### config.mk
export PLATFORM = ihp-sg13g2
export DESIGN_NAME = front_pipe_regs
export DESIGN_NICKNAME = d
export VERILOG_FILES = /design/src/rtl/front_pipe_regs.sv
export SDC_FILE = /design/constraint.sdc
export NUM_CORES = 1
export LEC_CHECK = 0
export BUFFER_PORTS_ARGS = -buffer_cell sg13g2_buf_2
export CORE_MARGIN = 24
export CORE_UTILIZATION = 50
export CTS_CLUSTER_DIAMETER = 80
export DETAILED_ROUTE_END_ITERATION = 16
export MAX_ROUTING_LAYER = Metal4
export PLACE_DENSITY = 0.78
export SYNTH_ARGS = -nofsm -noshare
export SYNTH_HDL_FRONTEND = slang
export SYNTH_SLANG_ARGS = --single-unit
export TNS_END_PERCENT = 1
### constraint.sdc
create_clock -name clk -period 1.5 [get_ports clk]
set_clock_uncertainty 0.1 [all_clocks]
set_input_delay 0.3 -clock clk [delete_from_list [all_inputs] [get_ports clk]]
set_output_delay 0.3 -clock clk [all_outputs]
set_load 0.005 [all_outputs]
### src/rtl/front_pipe_regs.sv
// Front-end pipeline registers for the 5-stage MIPS core: PC, IF/ID and ID/EX,
// with hazard-unit stall/flush handling and saturating stall/flush event counters.
module front_pipe_regs #(
  parameter logic [31:0] RESET_PC = 32'h0000_0000,
  parameter int unsigned CNT_W    = 16
) (
  input  logic             clk,
  input  logic             rst_n,
  input  logic             Stall,
  input  logic             PCWrite,
  input  logic             IF_ID_Write,
  input  logic             Flush,
  input  logic [31:0]      BranchTarget,
  input  logic [31:0]      IMem_Instr,
  input  logic [8:0]       ID_Ctrl,
  output logic [31:0]      PC,
  output logic [31:0]      IF_ID_Instr,
  output logic [31:0]      IF_ID_PC4,
  output logic [4:0]       IF_ID_RegisterRs,
  output logic [4:0]       IF_ID_RegisterRt,
  output logic [8:0]       ID_EX_Ctrl,
  output logic             ID_EX_MemRead,
  output logic [4:0]       ID_EX_RegisterRs,
  output logic [4:0]       ID_EX_RegisterRt,
  output logic [4:0]       ID_EX_RegisterRd,
  output logic [31:0]      ID_EX_PC4,
  output logic [CNT_W-1:0] StallCount,
  output logic [CNT_W-1:0] FlushCount
);

  localparam int unsigned XLEN     = 32;
  localparam int unsigned CTRL_W   = 9;
  localparam int unsigned REG_W    = 5;
  localparam int unsigned MEMRD_IX = 6;

  logic [XLEN-1:0]  pcPlus4;
  logic [CNT_W-1:0] cntMax;
  logic             bubble;

  assign pcPlus4 = PC + XLEN'(4);
  assign cntMax  = {CNT_W{1'b1}};
  assign bubble  = Flush | Stall;

  // Register-field taps feeding the hazard unit; no input reaches them combinationally.
  assign IF_ID_RegisterRs = IF_ID_Instr[25:21];
  assign IF_ID_RegisterRt = IF_ID_Instr[20:16];
  assign ID_EX_MemRead    = ID_EX_Ctrl[MEMRD_IX];

  // Fetch address: a taken branch overrides any PC hold.
  always_ff @(posedge clk or negedge rst_n) begin
    if (!rst_n) begin
      PC <= RESET_PC;
    end else if (Flush) begin
      PC <= BranchTarget;
    end else if (PCWrite) begin
      PC <= pcPlus4;
    end
  end

  // IF/ID: cleared to a NOP on flush, held while the hazard unit stalls decode.
  always_ff @(posedge clk or negedge rst_n) begin
    if (!rst_n) begin
      IF_ID_Instr <= '0;
      IF_ID_PC4   <= '0;
    end else if (Flush) begin
      IF_ID_Instr <= '0;
      IF_ID_PC4   <= '0;
    end else if (IF_ID_Write) begin
      IF_ID_Instr <= IMem_Instr;
      IF_ID_PC4   <= pcPlus4;
    end
  end

  // ID/EX: a bubble zeroes MemRead too, so a load-use stall ends after one cycle.
  always_ff @(posedge clk or negedge rst_n) begin
    if (!rst_n) begin
      ID_EX_Ctrl       <= '0;
      ID_EX_RegisterRs <= '0;
      ID_EX_RegisterRt <= '0;
      ID_EX_RegisterRd <= '0;
      ID_EX_PC4        <= '0;
    end else if (bubble) begin
      ID_EX_Ctrl       <= '0;
      ID_EX_RegisterRs <= '0;
      ID_EX_RegisterRt <= '0;
      ID_EX_RegisterRd <= '0;
      ID_EX_PC4        <= '0;
    end else begin
      ID_EX_Ctrl       <= CTRL_W'(ID_Ctrl);
      ID_EX_RegisterRs <= REG_W'(IF_ID_Instr[25:21]);
      ID_EX_RegisterRt <= REG_W'(IF_ID_Instr[20:16]);
      ID_EX_RegisterRd <= REG_W'(IF_ID_Instr[15:11]);
      ID_EX_PC4        <= IF_ID_PC4;
    end
  end

  // Saturating performance counters.
  always_ff @(posedge clk or negedge rst_n) begin
    if (!rst_n) begin
      StallCount <= '0;
      FlushCount <= '0;
    end else begin
      if (Stall && (StallCount != cntMax)) StallCount <= StallCount + CNT_W'(1);
      if (Flush && (FlushCount != cntMax)) FlushCount <= FlushCount + CNT_W'(1);
    end
  end

endmodule

# [After elaboration in Yosys (flattened, before gate mapping)]
# Index checks and enable logic that the tools add are counted.
[classes] n_addsub=3 n_eq_ne=2 muxes=11 bitwise_logic=1 reduce_logical=4
[ops] cell="32-bit two-way mux" n=7
[ops] cell="16-bit by 1-bit adder with 16-bit output (second input constant)" n=2
[ops] cell="32-bit by 3-bit adder with 32-bit output (second input constant)" n=1
[ops] cell="16-bit != test (second input constant)" n=2
[ops] cell="5-bit two-way mux" n=3
[ops] cell="9-bit two-way mux" n=1
[ops] cell="2-bit nonzero test" n=2
[ops] cell="1-bit logical AND" n=2
[ops] cell="1-bit OR" n=1
[totals] reg_bits=184 input_bits=79 out_inout_bits=195 word_cells=31

# [Depth between registers and ports, before layout]
# Gate-level depths: netlist (run 1).
[depth] word_depth=3 mapped_depth=7 mapped_depth_nobuf=4

# [Worst setup path after synthesis (run 1)]
# OpenSTA, ideal clock, no wires.
[synth_timing] path_kind="input-to-reg" startpoint="input port PCWrite" endpoint="register PC[25]" t_arrival_ns=1.068 setup_slack_ns=0.213 stages=6 path_cell_list="buf_1 and3_1 buf_1 nand4_1 or4_1 nand3_1"
[synth_between] elab_chain_cells=1
[synth_rtl] item="start: declaration" line="10" source="input logic PCWrite,"
[synth_rtl] item="2-bit nonzero test (no line)"
[synth_rtl] item="end signal: assignment" line="54" source="PC <= BranchTarget;"
[synth_rtl] item="end signal: assignment" line="56" source="PC <= pcPlus4;"
[synth_rtl] item="end: declaration" line="16" source="output logic [31:0] PC,"
# No other way between the ends.
# A chain may end at the register's enable or synchronous reset.

# [Worst setup path after layout (run 1)]
[layout_timing] startpoint="register StallCount[0]" endpoint="register StallCount[12]"
[layout_between] elab_chain_cells=2 elab_cells_between_ends=3 cone_classes="add/sub (1); eq/ne (1); reduce/logical (1)"
[layout_rtl] item="start: declaration" line="27" source="output logic [CNT_W-1:0] StallCount,"
[layout_rtl] item="start signal: assignment" line="103" source="if (Stall && (StallCount != cntMax)) StallCount <= StallCount + CNT_W'(1);"
[layout_rtl] item="branches (longest 2 deep; another with 16-bit by 1-bit adder with 16-bit output)"
# Several ways; the timed one is not identified.

==> results.yml, run 1 <==
routing:
  wl_metal4_um: 1030
  drt_pass1_iterations: 5
  num_vias: 8144
  detail_route.drc_violations: 0
  drtAntennaViolNets: 0
  drt_first_iter_violations: 523
  wl_um: 41800
  viasPerCell: 6.01
  wl_per_cell_um: 30.8
  wl_metal3_um: 18000
  top_layer_used_by_detailed_routing: "Metal4"
  metal2_routed_length_um: 22700
grt:
  globalRouteTotalUtil_pct: 14.8
  grt-ovfl-total: 0
  grt_first_pass_wirelength_um: 62400
  initial_antenna_violation_count: 0
  first_global_vias: 8267
  largest_net_degree_at_the_start_of_global_routing: 17
setup_path:
  crit_slowest_cell: "sg13g2_dfrbpq_1"
  worstPathBufferInverterCount: 1
  worstPathCellList: "and4_1, nand4_1, buf_1, nor4_1, xor2_1"
  endpoint_kind: "flip-flop"
  worst-setup-path-type: "flip-flop to flip-flop"
  depth_of_the_worst_register_to_register_path: 5
  cp_data_required_time_ps: 1620
  crit_path_start_kind: "flip-flop"
  slowest_delay_ps: 260
  critPathTopFamily: "simple AND/OR/NAND/NOR gates"
  crit_path_max_fanout: 8
  regToRegStartpoint: "StallCount[0]"
  worst-r2r-setup-slack_ps: 40
  critical_path.reg2reg.endpoint: "StallCount[12]"
  worst-endpoint-arrival_ps: 1580
floorplan:
  design.portCount: 274
  design.core.area_mm2: 0.0309
  design.die.area_mm2: 0.0510
  die_h_um: 226
  floorplan.initialDensity_pct: 51.3
  width_of_the_die_um: 226
  nWellTaps: 0
  number_of_rows_created_at_floorplan: 46
sta:
  final-max-slew-violation-count: 0
  rsz0062_at_grt: "yes"
  fin_crit_sh_pct: 97.4
  timing.fmax_ghz: 0.684
  final.setup.tns_ps: 0
  number_of_max_fanout_violations_in_the_final_report: 1
  holdWs_ps: 20.1
  worstMarginPinSlew_ps: 311
  setup_viol: 0
  report.final.hold_viol_count: 0
  worst_slew_margin_rel_pct: 87.6
  min_tclk_post_route_ps: 1460
clock_network:
  cts_setup_buffers: 0
  cts_tree: "built"
  clk_pin_slew_ps: 30
  worst_skew_pair.late_latency_ps: 380
  cts_max_path_buffers: 3
  cts_inserted_buffers: 49
  cts.root.buffer_cell: "sg13g2_buf_8"
  ctsHtreeMaxLevel: 5
  clock_sink_count: 184
yosys:
  synth_cells: 906
  syn_nets: 985
  synth-seq-cells: 184
  post_synth_instance_area_mm2: 0.0158
  syn_area_per_cell_um2: 17.5
  ys_seq_area_share_pct: 56.9
  synth.distinct_cells: 30
  ys.warnings.count: 1
cells_and_area:
  layout.core_utilization_pct: 68.8
  antennaDiodeCount: 0
  areaGrowthSynthToFinish_pct: 34.3
  mostFrequentLayoutCells: "sg13g2_buf_2, sg13g2_dfrbpq_1, sg13g2_buf_1"
  drive_above_1_share_pct: 27.0
  layout.nets: 1429
  layout.cells.most_common: "sg13g2_buf_2"
  fill_cells: 1409
  layoutNonFillerInstCount: 1356
placement:
  detailed_place_hpwl_um: 30900
  gp_weighted_congestion: 0.778
  placed_instances: 1247
  number_of_buffer_cells_added_on_primary_ports: 273
min_path:
  hold_depth: 3
  source_of_the_worst_hold_timing_path: "BranchTarget[31]"
  hp-class: "input pin to flip-flop"
  worst_hold_endpoint: "PC[31]"
power_and_ir_drop:
  power.ir.vdd_worst_mv: 7.01
  p_per_cell_area_mw_per_mm2: 644
  report.power.total_uw: 13700
  power_leakage_uw: 0.772
job:
  maxCapViolations: 0
status:
  violations: "fanout limit"
  status: "finished, violations left"
[Yosys cell counts (all sizes together)]
cell type	count	area [µm²]
inv	15	81.6
o21ai	53	481
and3	5	63.5
and4	21	305
nand2	118	856
nor2b	15	136
a21oi	71	644
a22oi	7	75.9
xor2	14	203
or3	1	12.7
and2	63	572
nand4	24	261
or4	12	174
or2	3	27.2
dfrbpq	184	9010
xnor2	22	319
nand3	52	472
buf	92	822
nor2	35	254
a21o	7	88.9
mux2	5	90.7
nand2b	15	136
nor3	45	423
nand3b	1	12.7
nor4	26	305
[flip-flops by register name, indices dropped and copies added, names as in the netlist]
| name | count |
|---|---|
| IF_ID_Instr | 32 |
| FlushCount | 16 |
| IF_ID_PC4 | 32 |
| PC | 32 |
| ID_EX_RegisterRs | 5 |
| ID_EX_PC4 | 32 |
| ID_EX_RegisterRt | 5 |
| ID_EX_RegisterRd | 5 |
| ID_EX_Ctrl | 9 |
| StallCount | 16 |
[worst max path at each step]
stage / start / end / slack (ps) / cells after the start
floorplan: PCWrite / PC[25] / 210 / 6
global placement: PC[16] / PC[25] / 150 / 6
detailed placement: PC[22] / IF_ID_PC4[29] / 110 / 5
CTS: PC[22] / IF_ID_PC4[29] / 80 / 5
global route: StallCount[0] / StallCount[11] / -50 / 5
finish: StallCount[0] / StallCount[12] / 40 / 5
[area by class of cell]
| cell class | count | area, µm² | area share [%] |
|---|---|---|---|
| clock buffer | 49 | 1500 | 7.08 |
| clock inverter | 8 | 43.5 | 0.205 |
| inverter | 15 | 81.6 | 0.384 |
| multi-input combinational | 615 | 5920 | 27.9 |
| sequential | 184 | 9020 | 42.4 |
| timing repair buffer | 485 | 4690 | 22.1 |
[what timing repair did]
item / in CTS / in global routing
gates resized for setup: 0 / 5
endpoints found under the setup margin: 0 / 14
hold endpoints to repair: 51 / 1
hold buffers: 51 / 1
[layer usage]
metal | vias up | GRT usage (%)
Metal1 | 4152 | -
Metal2 | 3790 | 28.1
Metal3 | 202 | 15.9
Metal4 | 0 | 0
Metal5 | - | -
[stage by stage]
step / setup WS, ps / area (µm²)
after global routing: -48.7 / 21300
after CTS: 77.3 / 21200
after floorplan: 213 / 15800
final: 38.4 / 21300
after detailed placement: 105 / 18800
after global placement: 145 / 18800
[where the power goes]
group          switching [µW]  internal [µW]
Combinational             736            698
Sequential                314           7200
Clock                    1570           3180
Total                    2620          11100
[worst register-to-register path, delay by kind of cell, from the launching register on]
kind          cells  stage delay (ps)
simple gates      3              570
flops             1              260
xor+xnor          1              210
buf+inv           1              170
[cells by family (layout without fill, tap and decap cells)]
logic type / after synthesis / in the layout / share of synthesized area (%)
AOI/OAI and AO/OA: 138 / 138 / 8.15
xor gates and xnor gates: 36 / 36 / 3.30
buffers and inverters: 107 / 557 / 5.71
DFF: 184 / 184 / 56.9
muxes: 5 / 5 / 0.573
and+or+nand+nor: 436 / 436 / 25.3
(Power assumes the default switching activity.)
==> run 2, diff against run 1 <==
Settings changed: REMOVE_ABC_BUFFERS from default to 1.
==> results.yml, run 2 (synthesis gave the netlist of run 1 again) <==
status:
  status: "finished, violations left"
  violations: "fanout limit"
setup_path:
  depth_of_the_worst_register_to_register_path: 6
  regToRegStartpoint: "PC[13]"
  worst-r2r-setup-slack_ps: 70
  endpoint_kind: "flip-flop"
  cp_data_required_time_ps: 1650
  worst-endpoint-arrival_ps: 1580
  crit_path_start_kind: "flip-flop"
  crit_path_max_fanout: 8
  critical_path.reg2reg.endpoint: "PC[27]"
  worst-setup-path-type: "flip-flop to flip-flop"
sta:
  number_of_max_fanout_violations_in_the_final_report: 1
  fin_crit_sh_pct: 95.1
  rsz0062_at_grt: "no"
  min_tclk_post_route_ps: 1430
  holdWs_ps: 17.4
  report.final.hold_viol_count: 0
  setup_viol: 0
  worstMarginPinSlew_ps: 307
  final.setup.tns_ps: 0
  worst_slew_margin_rel_pct: 87.8
  final-max-slew-violation-count: 0
  timing.fmax_ghz: 0.701
clock_network:
  cts_max_path_buffers: 3
  cts_tree: "built"
  cts.root.buffer_cell: "sg13g2_buf_8"
  cts_inserted_buffers: 49
  worst_skew_pair.late_latency_ps: 370
  clk_pin_slew_ps: 30
  clock_sink_count: 184
  ctsHtreeMaxLevel: 5
min_path:
  source_of_the_worst_hold_timing_path: "BranchTarget[13]"
  hold_depth: 3
  hp-class: "input pin to flip-flop"
  worst_hold_endpoint: "PC[13]"
power_and_ir_drop:
  power.switching_fraction_pct: 19.1
  power.switching_uw: 2610
  p_comb_share_pct: 10.8
  p_per_cell_area_mw_per_mm2: 643
  intPower_uw: 11100
  clock_power_share_pct: 34.5
  power_frac_seq_pct: 54.7
  power_leakage_uw: 0.779
  power.ir.vdd_worst_mv: 19.8
cells_and_area:
  layout.nets: 1432
  layout.cells.most_common: "sg13g2_buf_2"
  drive_above_1_share_pct: 26.8
  areaGrowthSynthToFinish_pct: 34.5
  mostFrequentLayoutCells: "sg13g2_buf_2, sg13g2_dfrbpq_1, sg13g2_buf_1"
  fill_cells: 1371
  multi_input_comb_area_mm2: 0.00592
  antennaDiodeCount: 0
  area.sequential_mm2: 0.00901
  layoutNonFillerInstCount: 1359
routing:
  num_vias: 8279
  wl_metal3_um: 19200
  drtAntennaViolNets: 0
  drt_pass1_iterations: 5
  wl_metal4_um: 1320
  viasPerCell: 6.09
  wl_per_cell_um: 31.0
  wl_um: 42200
  detail_route.drc_violations: 0
  drt_first_iter_violations: 476
  metal2_routed_length_um: 21700
placement:
  detailed_place_hpwl_um: 31600
  placed_instances: 1252
  number_of_buffer_cells_added_on_primary_ports: 273
  gp_weighted_congestion: 0.735
job:
  maxCapViolations: 0
grt:
  grt-ovfl-total: 0
  initial_antenna_violation_count: 0
  first_global_vias: 8336
  grt_first_pass_wirelength_um: 62800
  globalRouteTotalUtil_pct: 14.9
  largest_net_degree_at_the_start_of_global_routing: 17
floorplan:
  design.die.area_mm2: 0.0510
  design.portCount: 274
  die_h_um: 226
  nWellTaps: 0
  number_of_rows_created_at_floorplan: 46
  design.core.area_mm2: 0.0309
  width_of_the_die_um: 226
  floorplan.initialDensity_pct: 51.3
run 2: metrics by stage:
| step | cell area [µm²] | util (%) | setup slack (ps) | total power [µW] |
|---|---|---|---|---|
| global route | 21300 | 68.9 | 1.30 | 14100 |
| detailed placement | 18900 | 61.3 | 78.3 | 8910 |
| finish | 21300 | 68.9 | 73.6 | 13700 |
| CTS | 21300 | 68.8 | 62.3 | 13700 |
| global placement | 18900 | 61.3 | 133 | 8870 |
| floorplan | 15000 | - | -241 | 7970 |
run 2: power groups by stage:
| stage | sequential, µW | combinational, µW | clock (µW) |
|---|---|---|---|
| 2_1_floorplan | 7520 | 449 | 0 |
| 3_3_place_gp | 7520 | 1350 | 0 |
| 3_5_place_dp | 7530 | 1380 | 0 |
| 4_1_cts | 7480 | 1470 | 4750 |
| 5_1_grt | 7530 | 1630 | 4980 |
| 6_report | 7490 | 1480 | 4720 |
run 2: how the worst max path moves through the flow:
stage / startpoint / endpoint / slack [ps] / depth (start not counted)
final: PC[13] / PC[27] / 70 / 6
after global routing: PC[12] / IF_ID_PC4[23] / 1 / 7
after CTS: PC[13] / PC[26] / 60 / 6
after detailed placement: PC[13] / PC[27] / 80 / 6
after global placement: PCWrite / PC[29] / 130 / 6
after floorplan: PC[10] / IF_ID_PC4[31] / -240 / 4
run 2: area by class of cell:
type                            count  share of cell area (%)
Sequential cell                   184                    42.3
Timing Repair Buffer              488                    22.2
Clock buffer                       49                    7.06
Multi-Input combinational cell    615                    27.8
Inverter                           15                   0.383
Clock inverter                      8                   0.205
run 2: per-layer routing:
layer   up-vias  share of wire (%)  global-route usage, %
Metal1     4152                  -                      -
Metal3      258                 45                   17.4
Metal4        0                3.1                  0.163
Metal5        -                  0                      -
Metal2     3869                 51                   26.4
run 2: critical path, stage by stage (launching register included):
cell	delay, ps
sg13g2_dfrbpq_1	230
sg13g2_nand4_1	180
sg13g2_buf_1	160
sg13g2_or4_1	260
sg13g2_buf_2	140
sg13g2_or4_1	200
sg13g2_nand3_1	50
run 2: repair_timing:
| action | CTS | global route |
|---|---|---|
| endpoints found under the hold margin | 48 | 1 |
| setup buffers | 0 | 1 |
| hold buffers | 48 | 1 |
| endpoints found under the setup margin | 0 | 11 |
| gates resized for setup | 0 | 2 |
==> run 3, diff against run 2 <==
Settings changed: ABC_AREA from default to 1, CAP_MARGIN from default to 20, PLACE_DENSITY 0.78 to 0.8.
==> results.yml, run 3 <==
routing:
  num_vias: 7044
  drt_pass1_iterations: 5
  drt_first_iter_violations: 499
  wl_um: 37300
  viasPerCell: 5.52
  wl_per_cell_um: 29.2
  drtAntennaViolNets: 0
  detail_route.drc_violations: 0
yosys:
  syn_area_per_cell_um2: 18.0
  synth_cells: 767
  synthMostInstantiatedCell: "sg13g2_dfrbpq_1"
  synth-seq-cells: 184
  synth.top_cells.by_area: "sg13g2_dfrbpq_1, sg13g2_nand2_1, sg13g2_o21ai_1"
  synth_top_cell_area_share_pct: 65.2
  ys.warnings.count: 1
  synth_top_area_cell: "sg13g2_dfrbpq_1"
  synth_top_flop_cell: "sg13g2_dfrbpq_1"
  synth.distinct_cells: 19
  ys_seq_area_share_pct: 65.2
  synth_common_cells: "sg13g2_dfrbpq_1, sg13g2_nand2_1, sg13g2_inv_1"
  post_synth_instance_area_mm2: 0.0138
status:
  status: "finished, violations left"
  violations: "fanout limit, setup timing"
sta:
  timing.fmax_ghz: 0.436
  worst_slew_margin_rel_pct: 90.5
  final.setup.tns_ps: -26740
  worstMarginPinSlew_ps: 238
  report.final.hold_viol_count: 0
  number_of_max_fanout_violations_in_the_final_report: 1
  worst_slack_ps: -796
  rsz0062_at_grt: "yes"
  setup_viol: 70
  fin_crit_sh_pct: 153
  final-max-slew-violation-count: 0
  min_tclk_post_route_ps: 2300
setup_path:
  endpoint_kind: "flip-flop"
  crit_path_max_fanout: 4
  cp_data_required_time_ps: 1650
  crit_path_start_kind: "flip-flop"
  worst-r2r-setup-slack_ps: -800
  critical_path.reg2reg.endpoint: "PC[28]"
  worst-endpoint-arrival_ps: 2450
  regToRegStartpoint: "PC[4]"
  worst-setup-path-type: "flip-flop to flip-flop"
  depth_of_the_worst_register_to_register_path: 15
grt:
  globalRouteTotalUtil_pct: 14.7
  grt_first_pass_wirelength_um: 54500
  initial_antenna_violation_count: 0
  grt-ovfl-total: 0
  first_global_vias: 7219
  largest_net_degree_at_the_start_of_global_routing: 17
floorplan:
  design.portCount: 274
  design.core.area_mm2: 0.0270
  nWellTaps: 0
  floorplan.initialDensity_pct: 51.2
  design.die.area_mm2: 0.0459
  width_of_the_die_um: 214
  number_of_rows_created_at_floorplan: 43
  die_h_um: 214
cells_and_area:
  antennaDiodeCount: 0
  layout.nets: 1350
  drive_above_1_share_pct: 31.2
  mostFrequentLayoutCells: "sg13g2_buf_2, sg13g2_dfrbpq_1, sg13g2_buf_1"
  layoutNonFillerInstCount: 1277
  layout.core_utilization_pct: 73.0
  layout.cells.most_common: "sg13g2_buf_2"
  areaGrowthSynthToFinish_pct: 42.6
power_and_ir_drop:
  clock_power_share_pct: 34.7
  report.power.total_uw: 13600
  p_per_cell_area_mw_per_mm2: 691
  intPower_uw: 11100
  power.switching_fraction_pct: 18.2
  p_comb_share_pct: 11.0
  power_leakage_uw: 0.626
  power.ir.vdd_worst_mv: 11.2
  power.switching_uw: 2480
  power_frac_seq_pct: 54.2
placement:
  gp_weighted_congestion: 0.693
  placed_instances: 1181
  detailed_place_hpwl_um: 28400
  number_of_buffer_cells_added_on_primary_ports: 273
clock_network:
  ctsHtreeMaxLevel: 5
  worst_skew_pair.late_latency_ps: 370
  cts_inserted_buffers: 49
  cts_tree: "built"
  clock_sink_count: 184
  cts.root.buffer_cell: "sg13g2_buf_8"
  cts_max_path_buffers: 3
  clk_pin_slew_ps: 30
min_path:
  hold_depth: 3
  source_of_the_worst_hold_timing_path: "IMem_Instr[26]"
  worst_hold_endpoint: "IF_ID_Instr[26]"
  hp-class: "input pin to flip-flop"
job:
  maxCapViolations: 0
## run 3: changes by cell type after synthesis, moves of 13 or more
| cell | before | now |
|---|---|---|
| sg13g2_inv_1 | 15 | 96 |
| sg13g2_buf_1 | 70 | 45 |
| sg13g2_nor2b_1 | 15 | 60 |
| sg13g2_nor4_1 | 24 | 0 |
| sg13g2_a22oi_1 | 7 | 30 |
| sg13g2_o21ai_1 | 53 | 95 |
| sg13g2_and2_1 | 63 | 3 |
| sg13g2_and4_1 | 21 | 0 |
| sg13g2_nand4_1 | 24 | 4 |
| sg13g2_a21oi_1 | 71 | 13 |
| sg13g2_xor2_1 | 14 | 1 |
| sg13g2_nor3_1 | 43 | 2 |
| sg13g2_nand3_1 | 52 | 28 |
## run 3: through the flow
step	cell area [µm²]	hold slack, ps	setup WS, ps
after floorplan	13500	174	-731
after global placement	17400	174	-583
after detailed placement	17400	179	-698
after CTS	19600	0.497	-720
after global routing	19700	4.18	-1030
final	19700	21.2	-796
## run 3: worst max-delay path, stage by stage, from the launching register on
cell and delay, ps:
sg13g2_dfrbpq_1 190, sg13g2_inv_2 40, sg13g2_nor3_2 110, sg13g2_nand4_1 190, sg13g2_nor3_2 140, sg13g2_nand4_1 180
sg13g2_nor3_2 130, sg13g2_nand4_1 170, sg13g2_nor3_2 120, sg13g2_nand4_1 160, sg13g2_nor3_2 160, sg13g2_nand3_1 160
sg13g2_o21ai_1 170, sg13g2_nor2b_2 70, sg13g2_nand2_1 40, sg13g2_nand2_1 50
## run 3: how the worst max path moves through the flow
stage               depth (start not counted)   from             to  slack, ps
global route                               15  PC[4]         PC[31]      -1030
CTS                                        14  PC[3]         PC[30]       -720
detailed placement                         14  PC[3]  IF_ID_PC4[30]       -700
finish                                     15  PC[4]         PC[28]       -800
global placement                           16  PC[3]         PC[31]       -580
floorplan                                  15  PC[3]  IF_ID_PC4[30]       -730
## run 3: cells by family (layout without fill, tap and decap cells)
kind of cell / Yosys count / after routing / synth area share [%]
AO/OA/AOI/OAI: 138 / 138 / 9.45
XOR/XNOR: 25 / 25 / 2.63
buffers and inverters: 142 / 652 / 6.20
flip-flops: 184 / 184 / 65.2
AND/OR/NAND/NOR: 278 / 278 / 16.5
## run 3: layout make-up
type / instances / area [µm²]
Sequential cell: 184 / 9020
Fill cell: 1133 / 7290
Timing Repair Buffer: 498 / 4540
Multi-Input combinational cell: 441 / 4060
Clock buffer: 49 / 1500
Inverter: 97 / 543
Clock inverter: 8 / 43.5
## run 3: power by group through the flow
stage	combinational (µW)	clock [µW]	sequential (µW)
5_1_grt	1660	4960	7420
3_5_place_dp	1400	0	7420
3_3_place_gp	1370	0	7410
4_1_cts	1490	4740	7380
6_report	1500	4730	7390
2_1_floorplan	441	0	7440
## run 3: repair_timing
item,in CTS,in global routing
endpoints found under the hold margin,36,1
pin swaps,1,3
gates resized for setup,29,13
hold buffers,36,1
setup endpoints to repair,69,72
setup buffers,0,2
## run 3: layer usage
layer / GRT usage (%) / vias to the layer above / wire length (µm)
Metal3: 15.2 / 240 / 14900
Metal2: 28.7 / 3191 / 21000
Metal4: 0 / 0 / 1380
Metal5: - / - / 0
Metal1: - / 3613 / -
